## src/rtl/spi_adc_pkg.sv

```systemverilog
// Shared constants for the ADC-side SPI responder and its initiator:
// frame width default, SPI mode and FSM state encoding.
package spi_adc_pkg;

  localparam int DATA_WIDTH_DEF = 16;

  // Mode 0: sck idles low, data sampled on the rising edge
  localparam logic SPI_CPOL = 1'b0;
  localparam logic SPI_CPHA = 1'b0;

  typedef enum logic [1:0] {
    ST_IDLE  = 2'd0,
    ST_SHIFT = 2'd1,
    ST_DONE  = 2'd2
  } state_e;

endpackage

```

## src/rtl/spi_pin_sync.sv

```systemverilog
// Synchroniser for one SPI pin plus rise/fall pulses on the synchronised level.
module spi_pin_sync #(
  parameter int   SYNC_STAGES = 2,
  parameter logic RESET_VAL   = 1'b0
) (
  input  logic clk,
  input  logic rst_n,
  input  logic pin,
  output logic level,
  output logic rise,
  output logic fall
);

  logic [SYNC_STAGES-1:0] sync_q;
  logic                   prev_q;

  always_ff @(posedge clk or negedge rst_n) begin
    if (!rst_n) begin
      sync_q <= {SYNC_STAGES{RESET_VAL}};
      prev_q <= RESET_VAL;
    end else begin
      sync_q <= {sync_q[SYNC_STAGES-2:0], pin};
      prev_q <= sync_q[SYNC_STAGES-1];
    end
  end

  assign level = sync_q[SYNC_STAGES-1];
  assign rise  = level & ~prev_q;
  assign fall  = ~level & prev_q;

endmodule

```

## src/rtl/spi_adc_responder.sv

```systemverilog
// ADC-side SPI mode-0 responder: one-entry sample holding register feeding a
// shift register clocked by oversampled spi_sck edges.
module spi_adc_responder
  import spi_adc_pkg::*;
#(
  parameter int   DATA_WIDTH  = DATA_WIDTH_DEF,
  parameter int   SYNC_STAGES = 2,
  parameter logic IDLE_MISO   = 1'b0
) (
  input  logic                  clk,
  input  logic                  rst_n,
  input  logic                  spi_cs_n,
  input  logic                  spi_sck,
  output logic                  spi_miso,
  output logic                  spi_miso_oe,
  input  logic [DATA_WIDTH-1:0] sample_data,
  input  logic                  sample_valid,
  output logic                  sample_ready,
  output logic                  frame_active,
  output logic                  frame_done,
  output logic                  frame_abort,
  output logic                  underrun
);

  localparam int CNT_W = $clog2(DATA_WIDTH + 1);

  logic cs_level, cs_rise, cs_fall;
  logic sck_level, sck_rise, sck_fall;

  spi_pin_sync #(.SYNC_STAGES(SYNC_STAGES), .RESET_VAL(1'b1)) u_cs_sync (
    .clk   (clk),
    .rst_n (rst_n),
    .pin   (spi_cs_n),
    .level (cs_level),
    .rise  (cs_rise),
    .fall  (cs_fall)
  );

  spi_pin_sync #(.SYNC_STAGES(SYNC_STAGES), .RESET_VAL(SPI_CPOL)) u_sck_sync (
    .clk   (clk),
    .rst_n (rst_n),
    .pin   (spi_sck),
    .level (sck_level),
    .rise  (sck_rise),
    .fall  (sck_fall)
  );

  state_e                state;
  logic [DATA_WIDTH-1:0] holding;
  logic                  hold_full;
  logic [DATA_WIDTH-1:0] last_sent;
  logic [DATA_WIDTH-1:0] frame_word;
  logic [DATA_WIDTH-1:0] shift_reg;
  logic [CNT_W-1:0]      bit_cnt;
  logic [DATA_WIDTH-1:0] next_word;
  logic                  start;
  logic                  load;

  // An empty holding register replays the previous frame's word
  assign next_word    = hold_full ? holding : last_sent;
  assign start        = (state == ST_IDLE) & cs_fall;
  assign sample_ready = ~hold_full | start;
  assign load         = sample_valid & sample_ready;
  assign spi_miso_oe  = ~cs_level;
  assign frame_active = (state != ST_IDLE);

  always_ff @(posedge clk or negedge rst_n) begin
    if (!rst_n) begin
      state       <= ST_IDLE;
      holding     <= '0;
      hold_full   <= 1'b0;
      last_sent   <= '0;
      frame_word  <= '0;
      shift_reg   <= '0;
      bit_cnt     <= '0;
      spi_miso    <= IDLE_MISO;
      frame_done  <= 1'b0;
      frame_abort <= 1'b0;
      underrun    <= 1'b0;
    end else begin
      frame_done  <= 1'b0;
      frame_abort <= 1'b0;
      underrun    <= 1'b0;

      // A load in the start cycle lands after the frame has taken the old word
      if (load) begin
        holding   <= sample_data;
        hold_full <= 1'b1;
      end else if (start) begin
        hold_full <= 1'b0;
      end

      case (state)
        ST_IDLE: begin
          spi_miso <= IDLE_MISO;
          if (cs_fall) begin
            shift_reg  <= next_word;
            frame_word <= next_word;
            underrun   <= ~hold_full;
            bit_cnt    <= '0;
            spi_miso   <= next_word[DATA_WIDTH-1];
            state      <= ST_SHIFT;
          end
        end
        ST_SHIFT: begin
          // cs_n rising takes priority over any sck edge in the same cycle
          if (cs_rise) begin
            frame_abort <= 1'b1;
            last_sent   <= frame_word;
            spi_miso    <= IDLE_MISO;
            state       <= ST_IDLE;
          end else if (sck_rise) begin
            if (bit_cnt != CNT_W'(DATA_WIDTH)) bit_cnt <= bit_cnt + CNT_W'(1);
            if (bit_cnt == CNT_W'(DATA_WIDTH - 1)) begin
              frame_done <= 1'b1;
              last_sent  <= frame_word;
              spi_miso   <= IDLE_MISO;
              state      <= ST_DONE;
            end
          end else if (sck_fall) begin
            shift_reg <= {shift_reg[DATA_WIDTH-2:0], IDLE_MISO};
            spi_miso  <= shift_reg[DATA_WIDTH-2];
          end
        end
        ST_DONE: begin
          spi_miso <= IDLE_MISO;
          if (cs_rise) state <= ST_IDLE;
        end
        default: state <= ST_IDLE;
      endcase
    end
  end

endmodule

```

## config.mk

```make
export PLATFORM = ihp-sg13g2
export DESIGN_NAME = spi_adc_responder
export DESIGN_NICKNAME = d
export VERILOG_FILES = /design/src/rtl/spi_adc_pkg.sv /design/src/rtl/spi_pin_sync.sv /design/src/rtl/spi_adc_responder.sv
export SDC_FILE = /design/constraint.sdc
export NUM_CORES = 1
export LEC_CHECK = 0
export ABC_AREA = 1
export BUFFER_PORTS_ARGS = -buffer_cell sg13g2_buf_2
export CORE_AREA = 24 24 190 193
export DETAILED_ROUTE_END_ITERATION = 6
export DIE_AREA = 0 0 214 217
export GPL_TIMING_DRIVEN = 1
export REMOVE_ABC_BUFFERS = 1
export SLEW_MARGIN = 20
export SYNTH_ARGS = -nofsm -noshare
export SYNTH_HDL_FRONTEND = slang
export SYNTH_HIERARCHICAL = 1
export SYNTH_SLANG_ARGS = --single-unit
```

## constraint.sdc

```tcl
create_clock -name clk -period 1.25 [get_ports clk]
set_clock_uncertainty 0.15 [all_clocks]
set_input_delay 0.25 -clock clk [delete_from_list [all_inputs] [get_ports clk]]
set_output_delay 0.25 -clock clk [all_outputs]
set_load 0.005 [all_outputs]
```

## Yosys cells after proc, flatten, opt, wreduce, memory -nomap -nowiden

Cells that the tools add are included.

- Output and inout bits: 7
- Logic and storage cells: 92
- Bits in registers: 81
- Input bits: 21

- Reductions and logical operators: 13
- $add $sub $neg: 1
- Muxes and demuxes: 36
- Bitwise logic cells: 12
- Eq/ne operators: 15

Operators with widths:

| kind | number |
|---|---|
| $mux W16 | 4 |
| $mux W15 | 4 |
| $pmux W15 S2 | 1 |
| $mux W5 | 4 |
| $mux W1 | 15 |
| $ne A2 B2 Y1 const B | 7 |
| $mux W2 | 5 |
| $pmux W5 S2 | 1 |
| $reduce_and A5 Y1 | 2 |
| $reduce_bool A2 Y1 | 5 |
| $ne A4 B4 Y1 const B | 2 |
| $and A1 B1 Y1 | 6 |
| $ne A3 B3 Y1 const B | 2 |
| $pmux W2 S3 | 1 |
| $reduce_and A3 Y1 | 2 |
| $add A5 B1 Y5 const B | 1 |
| $eq A5 B4 Y1 const B | 1 |
| $ne A5 B5 Y1 const B | 1 |
| $not A1 Y1 | 5 |
| $reduce_and A4 Y1 | 1 |
| $pmux W1 S3 | 1 |
| $reduce_bool A3 Y1 | 1 |
| $eq A2 B1 Y1 const B | 1 |
| $eq A2 B2 Y1 const B | 1 |
| 3 further kinds | 3 |

## Logic depth before layout (Yosys ltp)

Gate-level depths: netlist (run 1).

- Word-level depth: 6
- Depth in mapped cells: 11
- Mapped depth without buffers: 10

## Hierarchy

The synthesis (run 1) kept the hierarchy.

Modules (own cells, without submodules):

| module | seq. area each (um2) | instances | cells an instance | area an instance (um2) |
|---|---|---|---|---|
| spi_adc_responder | 3,674.2 | 1 | 377 | 6,406.6 |
| spi_pin_sync (u_cs_sync) | 147.0 | 1 | 8 | 192.3 |
| spi_pin_sync (u_sck_sync) | 147.0 | 1 | 7 | 183.3 |

## Least setup slack after synthesis (run 1)

OpenSTA, ideal clock, no wires.

- Kind: reg2reg
- Start: register u_cs_sync.sync_q[1]
- End: register holding[13]
- Stages on the path, launching flop included: 10
- Library setup time: 118 ps
- Arrival time: 911 ps
- Path buffers: 3
- Path slack: 71 ps
- Data required time: 982 ps
- Period minus slack after synthesis: 1,179 ps
- Cells stage by stage: dfrbpq_1 > inv_4 > nor2_2 > nand3_1 > buf_4 > nand2_1 > nand2_1 > buf_4 > buf_8 > mux2_1

- Cells in the longest elaborated chain, start to end: 5

Ends and longest elaborated chain:

| element | RTL line | RTL |
|---|---|---|
| start, declared | spi_pin_sync.sv:14 | `logic [SYNC_STAGES-1:0] sync_q;` |
| start signal, assigned | spi_pin_sync.sv:19 | `sync_q <= {SYNC_STAGES{RESET_VAL}};` |
| start signal, assigned | spi_pin_sync.sv:22 | `sync_q <= {sync_q[SYNC_STAGES-2:0], pin};` |
| $not A1 Y1 | spi_pin_sync.sv:29 | `assign fall = ~level & prev_q;` |
| $and A1 B1 Y1 | spi_pin_sync.sv:29 |  |
| net cs_fall | spi_adc_responder.sv:27 | `logic cs_level, cs_rise, cs_fall;` |
| $and A1 B1 Y1 | spi_adc_responder.sv:61 | `assign start = (state == ST_IDLE) & cs_fall;` |
| $or A1 B1 Y1 | spi_adc_responder.sv:62 | `assign sample_ready = ~hold_full \| start;` |
| net sample_ready | spi_adc_responder.sv:18 | `output logic sample_ready,` |
| $and A1 B1 Y1 | spi_adc_responder.sv:63 | `assign load = sample_valid & sample_ready;` |
| end signal, assigned | spi_adc_responder.sv:87 | `holding <= sample_data;` |
| end, declared | spi_adc_responder.sv:49 | `logic [DATA_WIDTH-1:0] holding;` |

The timed path passes the listed nets, and every way through them passes these cells.
A chain may end at the register's enable or synchronous reset.

## Worst setup path in the final report (run 1)

- Start: register u_cs_sync.sync_q[1]
- End: output sample_ready

- Cells in the longest elaborated chain, start to end: 4

Ends and longest elaborated chain:

| element | RTL line |
|---|---|
| $not A1 Y1 | spi_pin_sync.sv:29 |
| $and A1 B1 Y1 | spi_pin_sync.sv:29 |
| net cs_fall | spi_adc_responder.sv:27 |
| $and A1 B1 Y1 | spi_adc_responder.sv:61 |
| $or A1 B1 Y1 | spi_adc_responder.sv:62 |
| end, declared | spi_adc_responder.sv:18 |

The timed path passes the listed nets, and every way through them passes these cells.

==> out/results.txt, run 1 <==
Status: complete, but fails checks
Failing checks: fanout limit, setup timing
Die area: 46,400 um^2
Fillcell total: 1,791
Max Slew Vio Count: 0
Clock sink total: 81
Largest delay share family, worst path: buffers and inverters
P_leak: 1.23 uW
RSZ-0062 raised after global routing: true
Min cycle time layout: 1300 ps
HPWL Detailed: 9.48 mm
Final wirelength: 12.6 mm
Pint: 7790 uW
Relative slew slack: 0.896
Mapped cell area: 6780 um^2
Share of layout cells above drive strength 1: 0.227
Worst hold slack: 41.9 ps
Non-Filler Instances: 519
Ys Warns: 5
Nets@finish: 527
Critical path startpoint category: flip-flop
Sequential Power Share: 0.530
I/O Buffers: 27
H-tree depth: 4
Initial antenna violation count: 0
Area grow syn2layout: 29.9%
Crit-path max FO: 2
Avg WL per Cell: 24.3 um
Taps Inserted: 0
Least-Margin Pin Slew: 262 ps
Post-layout util: 0.320
Post-Syn Instances: 392
Die X: 214 um
Critical path class: reg -> out
Critical Path Max Stage Delay: 190 ps
Placed insts: 455
Seq/Total Area, Yosys: 0.585
P per Cell Area: 1130 nW/um^2
Gr usage total: 0.0374
Die H: 217 um
Fmax: 0.766 GHz
Vias in the first global route: 3,063
Initial drt markers: 129
Num CTS Buffers: 17
Placer Congestion: 0.485
Max-fanout violation count: 1
Post-DRT Antenna Nets: 0
WP buf/inv: 3
Setup violators final: 30
FP Rows: 44
Clock Power Share: 0.284
Grt total ovfl: 0
Synth cell types: 21
Clock transition at path regs: 30 ps
Largest net degree at the start of global routing: 17
Worst-path cell chain: inv_4, nor2_2, nand3_1, buf_2, nand2_2, buf_8
Max Cap Violations: 0
Worst hold-check path type: reg -> reg
Core Area: 27,500 um^2
Switching power: 2140 uW
Setup crit end kind: primary output
Sw frac: 0.216
Final worst slack: -54.7 ps
I/O pins: 28
Synthesized area per cell: 17.3 um^2
N_diodes: 0
Clk root buf: buf_8
Longest Clk Path Bufs: 2
Design Power: 9940 uW
1st-pass router iterations: 4
Clk Latency, worst-skew pair: 300 ps
Via count: 2,987
First-pass GRT wire length: 19.6 mm
Gate power share: 0.186
CP required: 850 ps
Crit-path slowest cell: dfrbpq_2
Starting Density: 0.246
DR DRC count: 0
VDD IR max: 0.0150 V
Seq cells post-synth: 81
Period Utilization, post-route: 1.04
Worst path arrival time: 900 ps
Final Hold Viols: 0
TritonCTS clock tree: built
Largest regs: frame_word: 16 flops, holding: 16 flops, last_sent: 16 flops
DR vias/cell: 5.76
-- cell usage after synthesis --
| cell | number | area share |
|---|---|---|
| nand4_1 | 2 | 0.0032 |
| nand2_1 | 92 | 0.098 |
| buf_2 | 3 | 0.0040 |
| o21ai_1 | 48 | 0.064 |
| dfrbpq_1 | 81 | 0.59 |
| nor3_2 | 1 | 0.0024 |
| inv_4 | 1 | 0.0016 |
| nand2_2 | 1 | 0.0016 |
| a21o_1 | 1 | 0.0019 |
| nand3_1 | 37 | 0.049 |
| buf_1 | 10 | 0.011 |
| mux2_1 | 31 | 0.083 |
| inv_1 | 46 | 0.037 |
| nor2_2 | 5 | 0.0080 |
| nor2_1 | 11 | 0.012 |
| nor3_1 | 3 | 0.0040 |
| inv_2 | 5 | 0.0054 |
| a21oi_1 | 3 | 0.0040 |
| buf_4 | 4 | 0.0086 |
| nand2b_1 | 4 | 0.0054 |
| buf_8 | 3 | 0.010 |
-- layout by cell type (no fill, tap or decap), drive strengths merged --
| cell type | Yosys | routed |
|---|---|---|
| dfrbpq | 81 | 81 |
| nor3 | 4 | 4 |
| nand3 | 37 | 37 |
| a21o | 1 | 1 |
| dlygate4sd3 | 0 | 18 |
| o21ai | 48 | 48 |
| inv | 52 | 67 |
| nand2 | 93 | 93 |
| mux2 | 31 | 31 |
| buf | 20 | 114 |
| a21oi | 3 | 3 |
| nand4 | 2 | 2 |
| nor2 | 16 | 16 |
| nand2b | 4 | 4 |
-- metal layers --
metal | share of wire | global-route usage | wire (um)
Metal5 | 0 | 0 | 0
Metal4 | 0.017 | 0 | 209
Metal3 | 0.44 | 0.0612 | 5540
Metal2 | 0.54 | 0.0914 | 6870
-- power groups by stage --
stage          Clock [uW]  Combinational, uW  Sequential, uW
4_1_cts              2860               1750            5260
5_1_grt              2960               2070            5340
6_report             2820               1850            5260
3_3_place_gp            0               1590            5250
2_1_floorplan           0               1100            5210
3_5_place_dp            0               1640            5290
-- kinds of logic after synthesis --
family                 Yosys count  synth area share
AND/OR/NAND/NOR                156             0.184
flip-flops                      81             0.585
multiplexers                    31            0.0829
AO/OA/AOI/OAI                   52            0.0701
buffers and inverters           72            0.0776
-- worst paths after layout --
path	cells past startpoint	to	startpoint	slack, ps
setup / recovery	6	sample_ready	u_cs_sync/sync_q[1]	-50
max in group asynchronous	3	frame_abort	rst_n	500
hold / removal	0	u_sck_sync/sync_q[1]	u_sck_sync/sync_q[0]	40
min in group asynchronous	2	shift_reg[1]	rst_n	130
hold reg to reg	0	u_sck_sync/sync_q[1]	u_sck_sync/sync_q[0]	40
setup reg to reg	10	shift_reg[5]	u_cs_sync/sync_q[1]	-30
-- metrics by stage --
step | setup TNS, ps | setup WS [ps] | instance area, um^2
finish | -529 | -54.7 | 8810
global route | -2710 | -142 | 8810
CTS | -319 | -57.4 | 8510
detailed placement | -2060 | -80.2 | 7300
global placement | -566 | -34.2 | 7300
floorplan | -42940 | -954 | 6550
-- worst reg2reg max path: stages (launching register included) --
cell	delay, ps
dfrbpq_2	190
buf_2	80
buf_8	70
nor2_2	40
nor2_2	70
nand2_2	60
o21ai_1	120
buf_4	160
buf_8	90
buf_8	60
o21ai_1	60
-- cell type report --
| class | instances | area (um^2) | share of cell area |
|---|---|---|---|
| clock inverter | 15 | 81.6 | 0.00926 |
| multi-input combinational | 239 | 2360 | 0.268 |
| sequential | 81 | 3980 | 0.451 |
| inverter | 52 | 299 | 0.0340 |
| clock buffer | 17 | 749 | 0.0850 |
| timing repair buffer | 115 | 1350 | 0.153 |
-- repair_timing --
action	in CTS	in global routing
cloned	0	0
pin swaps	2	7
endpoints found under the setup margin	58	62
hold buffers	16	2
setup buffers	5	9
gates resized for setup	15	43
hold endpoints to repair	16	2
Note: power is estimated with default switching activity, not from simulation.
==> run 2: changes to the inputs <==
--- a/config.mk
+++ b/config.mk
@@ -6,11 +6,12 @@
 export NUM_CORES = 1
 export LEC_CHECK = 0
 export ABC_AREA = 1
-export BUFFER_PORTS_ARGS = -buffer_cell sg13g2_buf_2
 export CORE_AREA = 24 24 190 193
 export DETAILED_ROUTE_END_ITERATION = 6
 export DIE_AREA = 0 0 214 217
+export DONT_BUFFER_PORTS = 1
 export GPL_TIMING_DRIVEN = 1
+export MAX_ROUTING_LAYER = Metal4
 export REMOVE_ABC_BUFFERS = 1
 export SLEW_MARGIN = 20
 export SYNTH_ARGS = -nofsm -noshare
==> run 2 against run 1 <==
- the flow still finishes with violations (fanout limit, setup timing)
- combinational power down 2%
- sequential share of layout area rose by 1.0 points
- routed wire length up 2.2%
- utilization decreased by 0.69 points
- non-clock buffer count is 26 lower
- via count decreased by 4.3%
- global-route usage up 1.5 points
- clock-buffer cell count unchanged
- sequential power hardly changed
- final cell count down 5.0%
- power down 0.46%
- largest cell class unchanged
==> out/results.txt, run 2 (synthesis gave the netlist of run 1 again) <==
HPWL Detailed: 8.47 mm
Most common cell after layout, fill and taps aside: nand2_1
Total negative slack: -1980 ps
P per Cell Area: 1150 nW/um^2
Clock sink total: 81
Placed insts: 411
Worst path arrival time: 970 ps
Failing checks: fanout limit, setup timing
Crit-path slowest cell: dfrbpq_2
Share of layout cells above drive strength 1: 0.172
H-tree depth: 4
Sequential Power Share: 0.533
Relative slew slack: 0.887
Critical path origin: u_cs_sync/sync_q[1]
I/O pins: 28
Nets@finish: 501
Max Cap Violations: 0
Initial drt markers: 149
Critical path startpoint category: flip-flop
CP required: 850 ps
Die area: 46,400 um^2
Largest net degree at the start of global routing: 24
Setup crit end kind: primary output
Sw frac: 0.214
Worst hold slack: 42.3 ps
Longest Clk Path Bufs: 2
FP Rows: 44
N_diodes: 0
Starting Density: 0.246
Post-DRT Antenna Nets: 0
TritonCTS clock tree: built
VDD IR max: 0.0179 V
Area grow syn2layout: 27.1%
Least-Margin Pin Slew: 282 ps
Switching power: 2110 uW
Final worst slack: -116 ps
I/O Buffers: 0
Worst-path cell chain: inv_4, nor2_2, buf_1, nand3_1, nand2_2, buf_8
Max-fanout violation count: 1
Via count: 2,858
Taps Inserted: 0
Critical Path Max Stage Delay: 190 ps
Most frequent cells in the layout: 86 x nand2_1, 76 x dfrbpq_1, 60 x inv_1
Die H: 217 um
Status: complete, but fails checks
Clock Power Share: 0.284
Setup violators final: 38
Period Utilization, post-route: 1.09
DR vias/cell: 5.80
Gr usage total: 0.0524
Core Area: 27,500 um^2
P_leak: 1.24 uW
Num CTS Buffers: 17
Hold Crit Start: u_cs_sync/sync_q[0]
Clk root buf: buf_8
Fmax: 0.732 GHz
Non-Filler Instances: 493
Placer Congestion: 0.580
Largest regs: frame_word: 16 flops, holding: 16 flops, last_sent: 16 flops
First-pass GRT wire length: 19.8 mm
Grt total ovfl: 0
Max Slew Vio Count: 0
FF-to-FF Start: u_cs_sync/sync_q[1]
1st-pass router iterations: 4
Final Hold Viols: 0
Worst hold-check path type: reg -> reg
Place WS: -70.9 ps
Placed cell areas: 6970 um^2
Initial antenna violation count: 0
Crit-path max FO: 3
Layout Cell Area excl Fill: 8620 um^2
Vias in the first global route: 2,986
Pint: 7780 uW
Gate power share: 0.183
DR DRC count: 0
Critical path class: reg -> out
Final wirelength: 12.9 mm
Clk Latency, worst-skew pair: 290 ps
Clock transition at path regs: 30 ps
Min cycle time layout: 1370 ps
RSZ-0062 raised after global routing: true
Avg WL per Cell: 26.2 um
Die X: 214 um
run 2: power by group through the flow:
stage | Clock, uW | Sequential, uW | Combinational (uW)
2_1_floorplan | 0 | 5210 | 1100
3_3_place_gp | 0 | 5270 | 1530
3_5_place_dp | 0 | 5290 | 1580
4_1_cts | 2850 | 5280 | 1710
5_1_grt | 2960 | 5360 | 2030
6_report | 2810 | 5270 | 1810
run 2: layout make-up:
class | count | area [um^2]
repair buffers | 89 | 1190
clock inverters | 15 | 81.6
multi-input cells | 239 | 2330
clock buffers | 17 | 749
flip-flops and latches | 81 | 3980
fillers | 1790 | 18900
inverters | 52 | 299
run 2: final timing paths:
check,end,slack [ps],cells past startpoint
max reg2reg,shift_reg[8],-80,11
min,u_cs_sync/sync_q[1],40,0
min in group asynchronous,shift_reg[9],320,1
min reg2reg,u_cs_sync/sync_q[1],40,0
max,sample_ready,-120,6
max in group asynchronous,u_cs_sync/sync_q[1],70,4
run 2: metrics by stage:
step	util	total power, uW
floorplan	-	6310
global placement	0.253	6800
detailed placement	0.253	6870
CTS	0.303	9840
global route	0.313	10400
finish	0.313	9890
run 2: repair_timing:
item                                    CTS  global route
gates cloned                              0             0
hold buffers                             25             0
pin swaps                                 6             5
gates resized for setup                   5            44
hold endpoints to repair                 27             0
endpoints found under the setup margin   45            79
setup buffers                            14             5
run 2: critical path: cells and delay by family (launching register included):
kind,cells,cell delay (ps)
buffers and inverters,3,200
DFF,1,190
and+or+nand+nor,3,290
run 2: routing by layer:
layer / vias to the layer above / wire length, um / share of wire / track usage
Metal5: - / 0 / 0 / -
Metal4: 0 / 185 / 0.014 / 0
Metal3: 38 / 5880 / 0.46 / 0.0638
Metal2: 1299 / 6830 / 0.53 / 0.0902
Metal1: 1521 / - / - / -
